<file path="src/rtl/tinysnn_pkg.sv">
// rtl/tinysnn_pkg.sv - shared types and constants for the tinysnn spike monitor path
package tinysnn_pkg;

  typedef enum logic [1:0] {
    IDLE  = 2'd0,
    RUN   = 2'd1,
    LATCH = 2'd2
  } mon_state_t;

  localparam int RATE_W = 8;
  localparam int ISI_W  = 16;

  // Active-high segments ordered {g,f,e,d,c,b,a}
  localparam logic [6:0] SEG_0 = 7'b0111111;
  localparam logic [6:0] SEG_1 = 7'b0000110;
  localparam logic [6:0] SEG_2 = 7'b1011011;
  localparam logic [6:0] SEG_3 = 7'b1001111;
  localparam logic [6:0] SEG_4 = 7'b1100110;
  localparam logic [6:0] SEG_5 = 7'b1101101;
  localparam logic [6:0] SEG_6 = 7'b1111101;
  localparam logic [6:0] SEG_7 = 7'b0000111;
  localparam logic [6:0] SEG_8 = 7'b1111111;
  localparam logic [6:0] SEG_9 = 7'b1101111;
  localparam logic [6:0] SEG_A = 7'b1110111;
  localparam logic [6:0] SEG_B = 7'b1111100;
  localparam logic [6:0] SEG_C = 7'b0111001;
  localparam logic [6:0] SEG_D = 7'b1011110;
  localparam logic [6:0] SEG_E = 7'b1111001;
  localparam logic [6:0] SEG_F = 7'b1110001;

endpackage

</file>
<file path="src/rtl/seg7_decoder.sv">
// rtl/seg7_decoder.sv - 4-bit hex digit to active-high 7-segment pattern
module seg7_decoder
  import tinysnn_pkg::*;
(
  input  logic [3:0] digit,
  output logic [6:0] seg
);

  always_comb begin
    seg = SEG_0;
    case (digit)
      4'h0: seg = SEG_0;
      4'h1: seg = SEG_1;
      4'h2: seg = SEG_2;
      4'h3: seg = SEG_3;
      4'h4: seg = SEG_4;
      4'h5: seg = SEG_5;
      4'h6: seg = SEG_6;
      4'h7: seg = SEG_7;
      4'h8: seg = SEG_8;
      4'h9: seg = SEG_9;
      4'hA: seg = SEG_A;
      4'hB: seg = SEG_B;
      4'hC: seg = SEG_C;
      4'hD: seg = SEG_D;
      4'hE: seg = SEG_E;
      4'hF: seg = SEG_F;
    endcase
  end

endmodule

</file>
<file path="src/rtl/spike_rate_monitor.sv">
// rtl/spike_rate_monitor.sv - windowed spike rate, inter-spike interval and LED stretch for the neuron output
module spike_rate_monitor
  import tinysnn_pkg::*;
#(
  parameter logic [23:0] WINDOW_CYCLES  = 24'd10_000_000,
  parameter logic [23:0] STRETCH_CYCLES = 24'd1_000_000
) (
  input  logic              clk,
  input  logic              reset,
  input  logic              en,
  input  logic              spike,
  output logic [RATE_W-1:0] rate,
  output logic              rate_valid,
  output logic [ISI_W-1:0]  isi,
  output logic              isi_valid,
  output logic [6:0]        seg,
  output logic              spike_led
);

  mon_state_t         state, state_next;
  logic               spike_d;
  logic               spike_edge;
  logic [23:0]        win_cnt;
  logic [RATE_W-1:0]  spike_cnt;
  logic [RATE_W-1:0]  spike_cnt_inc;
  logic [ISI_W-1:0]   isi_cnt;
  logic               isi_armed;
  logic [23:0]        stretch_cnt;
  logic               meas_active;
  logic               in_idle;
  logic               in_latch;
  logic               win_terminal;
  logic               count_edge;
  logic [3:0]         seg_digit;

  assign spike_edge    = spike && !spike_d;
  assign count_edge    = spike_edge && meas_active;
  assign spike_cnt_inc = (count_edge && spike_cnt != '1) ? spike_cnt + 1'b1 : spike_cnt;

  always_ff @(posedge clk or posedge reset) begin
    if (reset) state <= IDLE;
    else       state <= state_next;
  end

  always_comb begin
    state_next = state;
    case (state)
      IDLE:    if (en) state_next = RUN;
      RUN:     if (!en) state_next = IDLE;
               else if (win_cnt == WINDOW_CYCLES - 24'd1) state_next = LATCH;
      LATCH:   state_next = en ? RUN : IDLE;
      default: state_next = IDLE;
    endcase
  end

  always_comb begin
    meas_active  = 1'b0;
    in_idle      = 1'b0;
    in_latch     = 1'b0;
    win_terminal = 1'b0;
    case (state)
      IDLE:    in_idle = 1'b1;
      RUN: begin
        meas_active  = en;
        win_terminal = en && (win_cnt == WINDOW_CYCLES - 24'd1);
      end
      LATCH: begin
        meas_active = en;
        in_latch    = 1'b1;
      end
      default: in_idle = 1'b1;
    endcase
  end

  // The LATCH cycle is slot 0 of the following window, so RUN resumes at 1.
  always_ff @(posedge clk or posedge reset) begin
    if (reset) begin
      spike_d    <= 1'b0;
      win_cnt    <= '0;
      spike_cnt  <= '0;
      rate       <= '0;
      rate_valid <= 1'b0;
    end else begin
      spike_d    <= spike;
      rate_valid <= 1'b0;
      if (!meas_active) begin
        win_cnt   <= '0;
        spike_cnt <= '0;
      end else if (in_latch) begin
        win_cnt   <= 24'd1;
        spike_cnt <= count_edge ? RATE_W'(1) : '0;
      end else begin
        win_cnt   <= win_cnt + 24'd1;
        spike_cnt <= spike_cnt_inc;
        if (win_terminal) begin
          rate       <= spike_cnt_inc;
          rate_valid <= 1'b1;
        end
      end
    end
  end

  always_ff @(posedge clk or posedge reset) begin
    if (reset) begin
      isi_cnt   <= '0;
      isi_armed <= 1'b0;
      isi       <= '0;
      isi_valid <= 1'b0;
    end else begin
      isi_valid <= 1'b0;
      if (in_idle) begin
        isi_cnt   <= '0;
        isi_armed <= 1'b0;
      end else if (count_edge) begin
        if (isi_armed) begin
          isi       <= (isi_cnt == '1) ? '1 : isi_cnt + 1'b1;
          isi_valid <= 1'b1;
        end
        isi_cnt   <= '0;
        isi_armed <= 1'b1;
      end else if (isi_cnt != '1) begin
        isi_cnt <= isi_cnt + 1'b1;
      end
    end
  end

  // LED follows every edge, even when measurement is off.
  always_ff @(posedge clk or posedge reset) begin
    if (reset) begin
      stretch_cnt <= '0;
      spike_led   <= 1'b0;
    end else begin
      spike_led <= spike_edge || (stretch_cnt != '0);
      if (spike_edge)             stretch_cnt <= STRETCH_CYCLES - 24'd1;
      else if (stretch_cnt != '0) stretch_cnt <= stretch_cnt - 24'd1;
    end
  end

  assign seg_digit = (rate > RATE_W'(15)) ? 4'hF : rate[3:0];

  seg7_decoder u_seg7 (
    .digit (seg_digit),
    .seg   (seg)
  );

endmodule
</file>
<file path="config.mk">
export PLATFORM = asap7
export DESIGN_NAME = spike_rate_monitor
export DESIGN_NICKNAME = d
export VERILOG_FILES = /design/src/rtl/tinysnn_pkg.sv /design/src/rtl/seg7_decoder.sv /design/src/rtl/spike_rate_monitor.sv
export SDC_FILE = /design/constraint.sdc
export NUM_CORES = 1
export LEC_CHECK = 0
export ABC_AREA = 1
export BUFFER_PORTS_ARGS = -buffer_cell BUFx2_ASAP7_75t_R
export CORE_AREA = 1 1 13.8 14
export CORNER = BC
export DETAILED_ROUTE_END_ITERATION = 8
export DIE_AREA = 0 0 14.8 15
export PLACE_DENSITY = 0.86
export SLEW_MARGIN = 20
export SYNTH_ARGS = -nofsm -noshare
export SYNTH_HDL_FRONTEND = slang
export SYNTH_SLANG_ARGS = --single-unit
</file>
<file path="constraint.sdc">
# times in ps, capacitances in fF
create_clock -name clk -period 250 [get_ports clk]
set_input_delay 0 -clock clk [delete_from_list [all_inputs] [get_ports clk]]
set_output_delay 0 -clock clk [all_outputs]
set_load 2 [all_outputs]
</file>
Yosys cells after proc, flatten, opt, wreduce, memory -nomap -nowiden
Memories as Yosys holds them, arrays and structs flattened.
Index checks and enable logic that the tools add are counted.
- latch bits: 0
- memories: 1
- input bits: 4
- bits in read-only memories: 112
- output and inout bits: 34
- register bits: 103
- RAM bits: 0
- muxes and demuxes: 29
- add/subtract/negate cells: 4
- shift-type cells: 0
- reduce and logical (&&, ||, !) cells: 13
- bitwise operators: 1
- $lt $le $gt $ge: 1
- div/mod/pow operators: 0
- eq/ne operators: 10
- multiply operators: 0
- memory list (memory ; depth ; width ; rd ports ; clocked after memory_dff ; wr ports ; line ; RTL):
    (no name shown) ; 16 ; 7 ; 1 ; 0 ; 0 ; seg7_decoder.sv:11 ; case (digit)
- operators with widths (operator ; count):
    $mux 24 ; 4
    $mux 16 ; 4
    $add 24x1->24 const B ; 1
    $eq 24x24->1 const B ; 1
    $mux 8 ; 3
    $reduce_bool 24->1 ; 1
    $sub 24x1->24 const B ; 1
    $add 16x1->16 const B ; 1
    $eq 16x16->1 const B ; 1
    $ne 16x16->1 const B ; 1
    $mux 1 ; 13
    $add 8x1->8 const B ; 1
    $gt 8x4->1 const B ; 1
    $ne 8x8->1 const B ; 1
    $mux 2 ; 3
    $pmux 2 s3 ; 1
    $reduce_and 3->1 ; 2
    $logic_and 1x1->1 ; 4
    $mux 4 ; 1
    $ne 3x1->1 const B ; 1
    $ne 3x3->1 const B ; 1
    $eq 2x1->1 const B ; 1
    $eq 2x2->1 const B ; 1
    $logic_not 2->1 ; 1
    8 further kinds ; 8

Longest topological paths before layout
Gate-level depths: netlist of the first run.
- word-level depth: 8
- mapped depth: 10

Hierarchy
From an unflattened synthesis of the first run, not the netlist that was laid out.
- cells, all modules: 649
- area total of the unflattened synthesis: 90.877 sq um
- modules (own cells, without submodules) (module ; area each (sq um) ; cells each ; instances):
    spike_rate_monitor ; 86.226 ; 610 ; 1
    seg7_decoder ; 4.651 ; 39 ; 1

Worst setup path after synthesis of the first run
No wires, ideal clock.
- kind: register -> register
- from: register win_cnt[0]
- to: register win_cnt[23]
- path slack: 39.4 ps
- stages on the path, launching flop included: 10
- required time: 235.0 ps
- arrival: 195.6 ps
- library setup time: 15.0 ps
- clock period less this slack: 210.6 ps
- path buffers: 0
- cell sequence: DFFASRHQNx1 > NOR2x2 > NAND2x2 > NOR2x2 > NAND2x2 > NOR2x2 > NAND2x2 > NOR2x1 > AND2x2 > NOR2x1
- cells in the longest elaborated chain, start to end: 3
- ends and longest elaborated chain (item ; line ; RTL):
    start, declared ; spike_rate_monitor.sv:23 ; logic [23:0] win_cnt;
    start signal, assigned ; spike_rate_monitor.sv:93 ; win_cnt <= win_cnt + 24'd1;
    $add 24x1->24 ; spike_rate_monitor.sv:93 ;
    $mux 24 ; spike_rate_monitor.sv:89 ; end else if (in_latch) begin
    $mux 24 ; spike_rate_monitor.sv:86 ; if (!meas_active) begin
Every way passes these cells.
A chain may end at the register's enable or synchronous reset.

Worst setup path after layout of the first run
- from: register rate[6]
- to: output port seg[3]
- cells in the longest elaborated chain, start to end: 3
- ends and longest elaborated chain (item ; line ; RTL):
    start, declared ; spike_rate_monitor.sv:12 ; output logic [RATE_W-1:0] rate,
    start signal, assigned ; spike_rate_monitor.sv:96 ; rate <= spike_cnt_inc;
    $gt 8x4->1 ; spike_rate_monitor.sv:139 ; assign seg_digit = (rate > RATE_W'(15)) ? 4'hF : rate[3:0];
    $mux 4 ; spike_rate_monitor.sv:139 ;
    $mem_v2 16x7 ; - ;
    end, declared ; spike_rate_monitor.sv:16 ; output logic [6:0] seg,
Every way passes these cells.

==> impl_metrics.yaml, run 1 <==
floorplanning:
  dieArea_um2: 222
  io_pins: 38
  die_y_um: 15
  core_um2: 162
  start_util: 0.544
  num_rows: 47
  die_w_um: 14.8
sta:
  fmax_ghz: 4.12
  worst_pin_slew_ps: 128
  period_share: 0.972
  final_hold_viol_count: 0
  fin_tns_setup_ps: 0
  setup_ws_ps: 7.09
  drv_slew: 0
  period_needed_ps: 243
  timing.slew.headroom: 0.601
  setup_viol: 0
  fin_skew_ps: 3.88
  fin_hold_ws_ps: 6.00
  rsz0062_at_grt: "false"
clocking:
  cts_max_level: 3
  cts-root-buf: "BUFx4"
  clock_latency_ps: 50
  clk_pin_slew_ps: 22
  postCtsSetupBuffers: 0
  post_cts_resized: 0
  cts-buffers-inserted: 9
  clk_path_buf_depth: 2
  holdBufCountCts: 13
  clock-sinks: 103
  cts_tree: "built"
worst_setup_path:
  worstPathRequired_ps: 250
  regToRegSetupSlack_ps: 18
  end_kind: "output port"
  timing.rr.end: "win_cnt[23]"
  cp_max_fo: 7
  crit_type: "flip-flop to output port"
  start_kind: "flip-flop"
  reg2reg_depth: 9
  timing.rr.start: "win_cnt[0]"
  cp.arrival_ps: 243
yosys:
  synth_comb_area_leader: "simple AND/OR/NAND/NOR gates"
  synth_simple_gate_area_share: 0.304
  ys_ff_latch: 103
  yosys.area.top_type: "DFFASRHQNx1"
  ys_types: 33
  synth_ff_type: "DFFASRHQNx1"
  syn_inst: 628
  async_flop_share: 1.00
  synth_compound_area_frac: 0.152
  netlist_top_cells_area: "DFFASRHQNx1, NOR2x1, NAND2x1"
  synth_xor_area_frac: 0.0364
  syn_avg_cell_area_um2: 0.140
  synth_seq_area_share: 0.444
  yosysTopAreaCellShare: 0.444
  synth_area_um2: 88.0
  ys_warn_count: 1
  yosys.area_share.adder: 0
power:
  p_per_area_mw_per_mm2: 10400
  power_w: 0.00104
  p_leak_nw: 48.6
  ir_drop_mv: 3.44
final_layout:
  drive_above_1_share: 0.196
  layout_common_cells: "NOR2x1, DFFASRHQNx1, TIEHIx1"
  nets: 789
  antenna_cells: 0
  areaGrowthSynthToFinish_pct: 14.2
  final_cells: 884
run_status:
  outcome: "complete, no violations"
route:
  viasPerCell: 6.35
  first_iter_violations: 132
  drc: 0
  antenna_left: 0
  dr.pass1.iters: 4
  num_vias: 5609
  routedWlPerCell_um: 1.59
  drt-total-wl_mm: 1.40
global_routing:
  track_usage: 0.0819
  grt.overflow.total: 0
  grt_max_degree: 40
  grt_pass1_wl_mm: 2.43
  grt_pass1_vias: 5564
placed_design:
  dp_hpwl_mm: 1.07
  place_congestion: 0.571
  dpl.cell_count: 855
  io_buffers: 37
  dpl_worst_slack_ps: 24.1
flow_run:
  maxCapViolations: 0
hold_path:
  hold_class: "input port to async pin"
[final cells by class]
type                            instances  area, µm²
Fill cell                             800       61.2
Multi-Input combinational cell        411       43.4
Sequential cell                       103       39.0
Timing Repair Buffer                   59       4.61
Tie cell                              103       4.51
Inverter                               98       4.30
Tap cell                               94       2.74
Clock buffer                           13       1.69
Clock inverter                          3      0.262
[synth_stat cells, types with 3 or more instances]
cell,count
DFFASRHQNx1,103
NOR2x1,103
INVx1,98
NAND2x1,69
OAI21x1,51
AOI21x1,32
AND3x1,28
AND2x2,20
XOR2x2,16
AO21x1,15
AND4x1,13
BUFx2,11
OA21x2,9
NOR2x2,8
NAND2x2,7
NAND3x1,7
OR4x1,5
OR2x2,4
XNOR2x2,4
AOI22x1,3
[cells by family after synthesis]
logic type | Yosys count
AOI/OAI and AO/OA | 116
and+or+nand+nor | 275
buffers and inverters | 113
DFF | 103
other | 1
xor gates and xnor gates | 20
[sequential cells by signal, indices dropped and copies added (netlist names)]
signal / cells
stretch_cnt: 24
isi_valid: 1
state: 2
rate_valid: 1
rate: 8
spike_d: 1
spike_led: 1
spike_cnt: 8
win_cnt: 24
isi_cnt: 16
isi: 16
isi_armed: 1
[layer usage]
layer	up-vias	routed length [µm]	global-route usage
M3	260	777	0.182
M4	37	107	0.0174
M1	2187	-	-
M7	-	0	0
M5	0	32	0.0214
M6	0	0	0
M2	3125	486	0.175
[per-stage QoR]
stage | utilization | instance area [µm²]
final | 0.622 | 101
after global routing | 0.622 | 101
after CTS | 0.622 | 101
after detailed placement | 0.604 | 97.6
after global placement | 0.604 | 97.6
after floorplan | - | 92.5
[power breakdown]
group          internal (W)  switching, W  leakage (nW)
registers          0.000440     0.0000212          10.9
logic             0.0000770      0.000116          36.0
clock network      0.000180      0.000209          1.61
total              0.000697      0.000346          48.6
[critical path: stages, from the launching register on]
cell and delay (ps):
DFFASRHQNx1 48, AND4x1 39, NAND2x1 26, INVx1 28, OA21x2 24, AOI22x1 9, BUFx2 18
[worst max path at each step]
stage,slack (ps),from,cells past startpoint,to
global placement,31,win_cnt[0],9,win_cnt[23]
finish,7,rate[6],6,seg[3]
detailed placement,24,win_cnt[0],9,win_cnt[23]
global route,0.3,rate[6],6,seg[3]
CTS,8,rate[6],6,seg[3]
floorplan,39,win_cnt[0],9,win_cnt[23]
No activity file was read; power rests on OpenSTA's default activity.
==> run 2, diff against run 1 <==
Settings changed: CORE_AREA 1 1 13.8 14 to 1 1 14 14.2, DIE_AREA 0 0 14.8 15 to 0 0 15 15.2, SYNTH_HIERARCHICAL set to 1, SYNTH_MINIMUM_KEEP_SIZE set to 0.
==> run 2 against run 1 <==
Net effect: core utilization fell by 0.86 points; area after synthesis grew 3.3%; final area rose by 2.4%; critical path depth rose by 1; critical path type unchanged; largest cell class unchanged; largest power group unchanged.
==> impl_metrics.yaml, run 2 <==
route:
  dr.pass1.iters: 4
  drc: 0
  first_iter_violations: 151
  antenna_left: 0
  drt-total-wl_mm: 1.40
  routedWlPerCell_um: 1.55
  viasPerCell: 6.35
  num_vias: 5754
floorplanning:
  die_y_um: 15.2
  core_um2: 168
  dieArea_um2: 228
  start_util: 0.541
  num_rows: 48
  io_pins: 38
  die_w_um: 15
final_layout:
  antenna_cells: 0
  drive_above_1_share: 0.206
  largestRegisters: "stretch_cnt: 24 flops, win_cnt: 24 flops"
  multi_input_area_um2: 45.2
  areaGrowthSynthToFinish_pct: 13.3
  nets: 809
  regArea_um2: 39.0
  layout_common_cells: "NOR2x1, DFFASRHQNx1, TIEHIx1"
  final_common_cell: "NOR2x1"
  fillers: 876
worst_setup_path:
  crit_buf_inv: 2
  crit_path_max_incr_delay_ps: 46
  end_kind: "output port"
  cp.arrival_ps: 236
  worstPathRequired_ps: 250
  crit_type: "flip-flop to output port"
  cp_max_fo: 8
  cp_top_family: "simple AND/OR/NAND/NOR gates"
  critPathSlowestCell: "DFFASRHQNx1"
  crit_chain: "AND4x2 > NAND2x2 > INVx8 > AOI21x1 > AND2x4 > OAI21x1 > BUFx2"
  start_kind: "flip-flop"
sta:
  fin_hold_ws_ps: 5.40
  fin_skew_ps: 3.93
  rsz0062_at_grt: "false"
  fin_tns_setup_ps: 0
  worst_pin_slew_ps: 151
  drv_slew: 0
  setup_viol: 0
  period_needed_ps: 236
  timing.slew.headroom: 0.528
  final_hold_viol_count: 0
  fmax_ghz: 4.24
  period_share: 0.944
yosys:
  ys_ff_latch: 103
  async_flop_share: 1.00
  yosys.area.top_type: "DFFASRHQNx1"
  syn_avg_cell_area_um2: 0.140
  netlist_top_cells_area: "DFFASRHQNx1, NOR2x1, NAND2x1"
  synth_ff_type: "DFFASRHQNx1"
  syn_inst: 649
  synth_area_um2: 90.9
  ys_warn_count: 33
  synth_seq_area_share: 0.430
  synth.most_common_cell: "NOR2x1"
  ys_top_cells_by_count: "NOR2x1, DFFASRHQNx1, INVx1"
  ys_types: 39
  yosysTopAreaCellShare: 0.430
global_routing:
  grt_pass1_wl_mm: 2.42
  grt.overflow.total: 0
  grt_max_degree: 79
  grt_pass1_vias: 5434
  track_usage: 0.0798
power:
  ir_drop_mv: 4.38
  p_leak_nw: 50.6
  p_per_area_mw_per_mm2: 10100
clocking:
  clk_pin_slew_ps: 21
  clk_path_buf_depth: 2
  clock_latency_ps: 50
  cts-root-buf: "BUFx4"
  postCtsSetupBuffers: 0
  cts_tree: "built"
  cts-buffers-inserted: 9
  cts_max_level: 3
  clock-sinks: 103
placed_design:
  io_buffers: 37
  place_congestion: 0.551
  dp_hpwl_mm: 1.06
flow_run:
  maxCapViolations: 0
run_status:
  outcome: "complete, no violations"
hold_path:
  hold_class: "input port to flip-flop"
run 2: cell types whose count changed after synthesis, sizes merged, moves of 4 or more:
cell and delta:
BUF +7, AND4 -5, INV -4, NAND2 -6, AOI21 +14, OR4 +5
NOR2 +9, OAI21 -4, XOR2 +6
run 2: layer usage:
metal / up-vias / wire, µm / GRT usage
M6: 0 / 0 / 0
M2: 3225 / 519 / 0.178
M4: 37 / 103 / 0.0186
M3: 238 / 742 / 0.170
M7: - / 0 / 0
M1: 2254 / - / -
M5: 0 / 37 / 0.0226
run 2: where the power goes:
part           total [W]  internal (W)  switching [W]
sequential      0.000461      0.000440      0.0000208
clock           0.000383      0.000185       0.000198
combinational   0.000196     0.0000776       0.000118
run 2: final cells by class:
type,instances,area share
Clock buffer,15,0.0178
Clock inverter,1,0.000850
Sequential cell,103,0.379
Tap cell,96,0.0272
Tie cell,103,0.0438
Multi-Input combinational cell,429,0.439
Timing Repair Buffer,65,0.0493
Inverter,94,0.0426
run 2: path summary, 6_finish.rpt:
| kind | startpoint | end | slack [ps] | depth (start not counted) |
|---|---|---|---|---|
| min reg2reg | isi[11] | isi[11] | 38 | 1 |
| max | rate[4] | seg[1] | 14 | 7 |
| min | en | win_cnt[0] | 5 | 6 |
| max in group asynchronous | reset | win_cnt[17] | 180 | 7 |
| max reg2reg | stretch_cnt[0] | stretch_cnt[12] | 21 | 9 |
| min in group asynchronous | reset | isi[4] | 14 | 7 |
run 2: kinds of logic (layout without fill, tap and decap cells):
| group | after synthesis | in the layout | share of synthesized area |
|---|---|---|---|
| AND/OR/NAND/NOR | 277 | 277 | 0.291 |
| flip-flops | 103 | 103 | 0.430 |
| XOR/XNOR | 24 | 24 | 0.0424 |
| AO/OA/AOI/OAI | 127 | 127 | 0.161 |
| other | 1 | 103 | 0.000481 |
| buffers and inverters | 116 | 175 | 0.0744 |
| adder cells (fa/ha/maj) | 1 | 1 | 0.00144 |
run 2: tightest hold or removal path, cell delays in order:
cell	delay, ps
BUFx2	11
BUFx2	13
BUFx2	14
NAND2x1	10
INVx1	7
OA21x2	12
run 2: what timing repair did:
item,CTS,global route
resized for setup,3,1
hold buffers,12,1
hold endpoints to repair,109,1
setup endpoints to repair,3,6
run 2: stage by stage:
step	instances	instance area (µm²)	power (W)	util	setup slack [ps]
after global placement	877	99.9	0.000663	0.595	30.9
final	906	103	0.00104	0.613	13.9
after floorplan	751	95.3	0.000626	-	35.3
after global routing	906	103	0.00107	0.613	4.35
after detailed placement	877	99.9	0.000666	0.595	28.0
after CTS	905	103	0.00104	0.612	3.40
==> run 3, diff against run 2 <==
Settings changed: PLACE_DENSITY 0.86 to 0.82.
Clock period 250 ps to 230 ps, I/O delays scaled along.
==> run 3 against run 2 <==
Net effect: non-clock buffer count grew 24; routed wire length grew 6.3%; via count rose by 2.4%; critical path depth stayed put; worst setup slack worse by 10 ps; first-iteration DRC count down 6.0%; die area is the same; clock-buffer cell count down 6.
==> impl_metrics.yaml, run 3 (synthesis gave the netlist of run 2 again) <==
placed_design:
  io_buffers: 37
  dpl_worst_slack_ps: 9.40
  place_congestion: 0.549
  dp_hpwl_mm: 1.12
power:
  combinationalPowerShare: 0.197
  p_sw_w: 0.000406
  p_clk_frac: 0.342
  pwr-share-seq: 0.461
  ir_drop_mv: 5.05
  p_leak_nw: 53.3
  netSwitchingFraction: 0.373
  p_int_w: 0.000682
  p_per_area_mw_per_mm2: 10300
route:
  viasPerCell: 6.34
  num_vias: 5893
  route.m3.wl_um: 819
  drc: 0
  routedWlPerCell_um: 1.60
  drt-m2-wl_um: 527
  antenna_left: 0
  dr.pass1.iters: 4
  drt-total-wl_mm: 1.49
  dr_wl_m4_um: 115
  first_iter_violations: 142
worst_setup_path:
  crit_buf_inv: 2
  crit_chain: "AND4x2 > NAND2x2 > INVx8 > AOI21x1 > AND2x4 > OAI21x1 > BUFx3"
  critPathSlowestCell: "DFFASRHQNx1"
  start_kind: "flip-flop"
  crit_type: "flip-flop to output port"
  cp_top_family: "simple AND/OR/NAND/NOR gates"
  end_kind: "output port"
  cp_max_fo: 6
  worstPathRequired_ps: 230
  crit_path_max_incr_delay_ps: 47
  cp.arrival_ps: 226
final_layout:
  final_core_util: 0.627
  final_common_cell: "NOR2x1"
  drive_above_1_share: 0.231
  nets: 833
  fillers: 862
  largestRegisters: "stretch_cnt: 24 flops, win_cnt: 24 flops"
  areaGrowthSynthToFinish_pct: 15.9
  antenna_cells: 0
  layout_common_cells: "NOR2x1, DFFASRHQNx1, TIEHIx1"
global_routing:
  grt_pass1_wl_mm: 2.55
  grt_pass1_vias: 5619
  grt.overflow.total: 0
  track_usage: 0.0834
  grt_max_degree: 80
sta:
  fmax_ghz: 4.42
  period_share: 0.983
  rsz0062_at_grt: "true"
  fin_skew_ps: 4.44
  period_needed_ps: 226
  worst_pin_slew_ps: 125
  setup_ws_ps: 3.91
  final_hold_viol_count: 0
  setup_viol: 0
  drv_slew: 0
  timing.slew.headroom: 0.608
clocking:
  clk_pin_slew_ps: 25
  cts-root-buf: "BUFx4"
  cts-buffers-inserted: 9
  cts_tree: "built"
  clock_latency_ps: 52
  clock-sinks: 103
  cts_max_level: 3
  clk_path_buf_depth: 2
floorplanning:
  die_w_um: 15
  dieArea_um2: 228
  start_util: 0.541
  io_pins: 38
  num_rows: 48
  core_um2: 168
  die_y_um: 15.2
run_status:
  outcome: "complete, no violations"
flow_run:
  maxCapViolations: 0
hold_path:
  hold_class: "input port to async pin"
## run 3: cell count changes in the layout (fill, tap and decap cells not counted), sizes merged
cell	change
BUF	+18
INV	+4
CKINVDC	+2
## run 3: timing repair
| action | in CTS | in global routing |
|---|---|---|
| pin swaps | 3 | 2 |
| setup buffers | 7 | 10 |
| endpoints found under the setup margin | 7 | 26 |
| resized for setup | 5 | 5 |
| hold buffers | 13 | 0 |
| hold endpoints to repair | 113 | 0 |
## run 3: routing by layer
layer / global-route usage / part of all wire
M7: 0 / 0
M6: 0 / 0
M2: 0.180 / 0.35
M4: 0.0227 / 0.077
M5: 0.0178 / 0.019
M3: 0.184 / 0.55
## run 3: area by class of cell
| type | instances | area, µm² | share of cell area |
|---|---|---|---|
| multi-input cells | 429 | 45.3 | 0.430 |
| flip-flops and latches | 103 | 39.0 | 0.371 |
| repair buffers | 89 | 7.25 | 0.0688 |
| tie cells | 103 | 4.51 | 0.0428 |
| inverters | 94 | 4.39 | 0.0417 |
| well taps | 96 | 2.80 | 0.0266 |
| clock inverters | 7 | 1.08 | 0.0102 |
| clock buffers | 9 | 0.919 | 0.00872 |
## run 3: path summary, 6_finish.rpt
kind                                       end            from  slack, ps  cells past startpoint
max in group asynchronous          win_cnt[20]           reset        183                      6
worst min register to register         isi[11]         isi[11]         41                      1
worst max register to register  stretch_cnt[6]  stretch_cnt[0]         10                      8
worst max-delay path                    seg[1]         rate[4]          4                      7
worst min-delay path                    isi[1]           reset          3                      6
min in group clk                       spike_d           spike          8                      6
## run 3: through the flow
step                      TNS [ps]  hold WS [ps]  cells  total power, W  area (µm²)
after floorplan                  0         -9.97    751        0.000680        95.3
after global placement           0          2.57    884        0.000721         100
after detailed placement         0          2.81    884        0.000725         100
after CTS                        0          3.24    920         0.00109         104
after global routing         -5.58          2.88    930         0.00112         105
final                            0          3.48    930         0.00109         105
## run 3: worst register-to-register path: stages, from the launching register on
cell and delay, ps:
DFFASRHQNx1 55, NAND2x2 22, NOR2x2 19, NAND2x2 17, NOR2x2 14, NAND3x2 21
NOR2x2 14, BUFx3 28, AOI211x1 17
## run 3: power groups by stage
stage / Sequential [W] / Clock (W) / Combinational [W]
after floorplan: 0.000516 / 0 / 0.000165
after global placement: 0.000515 / 0 / 0.000206
after detailed placement: 0.000516 / 0 / 0.000209
after CTS: 0.000501 / 0.000374 / 0.000215
after global routing: 0.000503 / 0.000395 / 0.000227
final: 0.000501 / 0.000372 / 0.000214
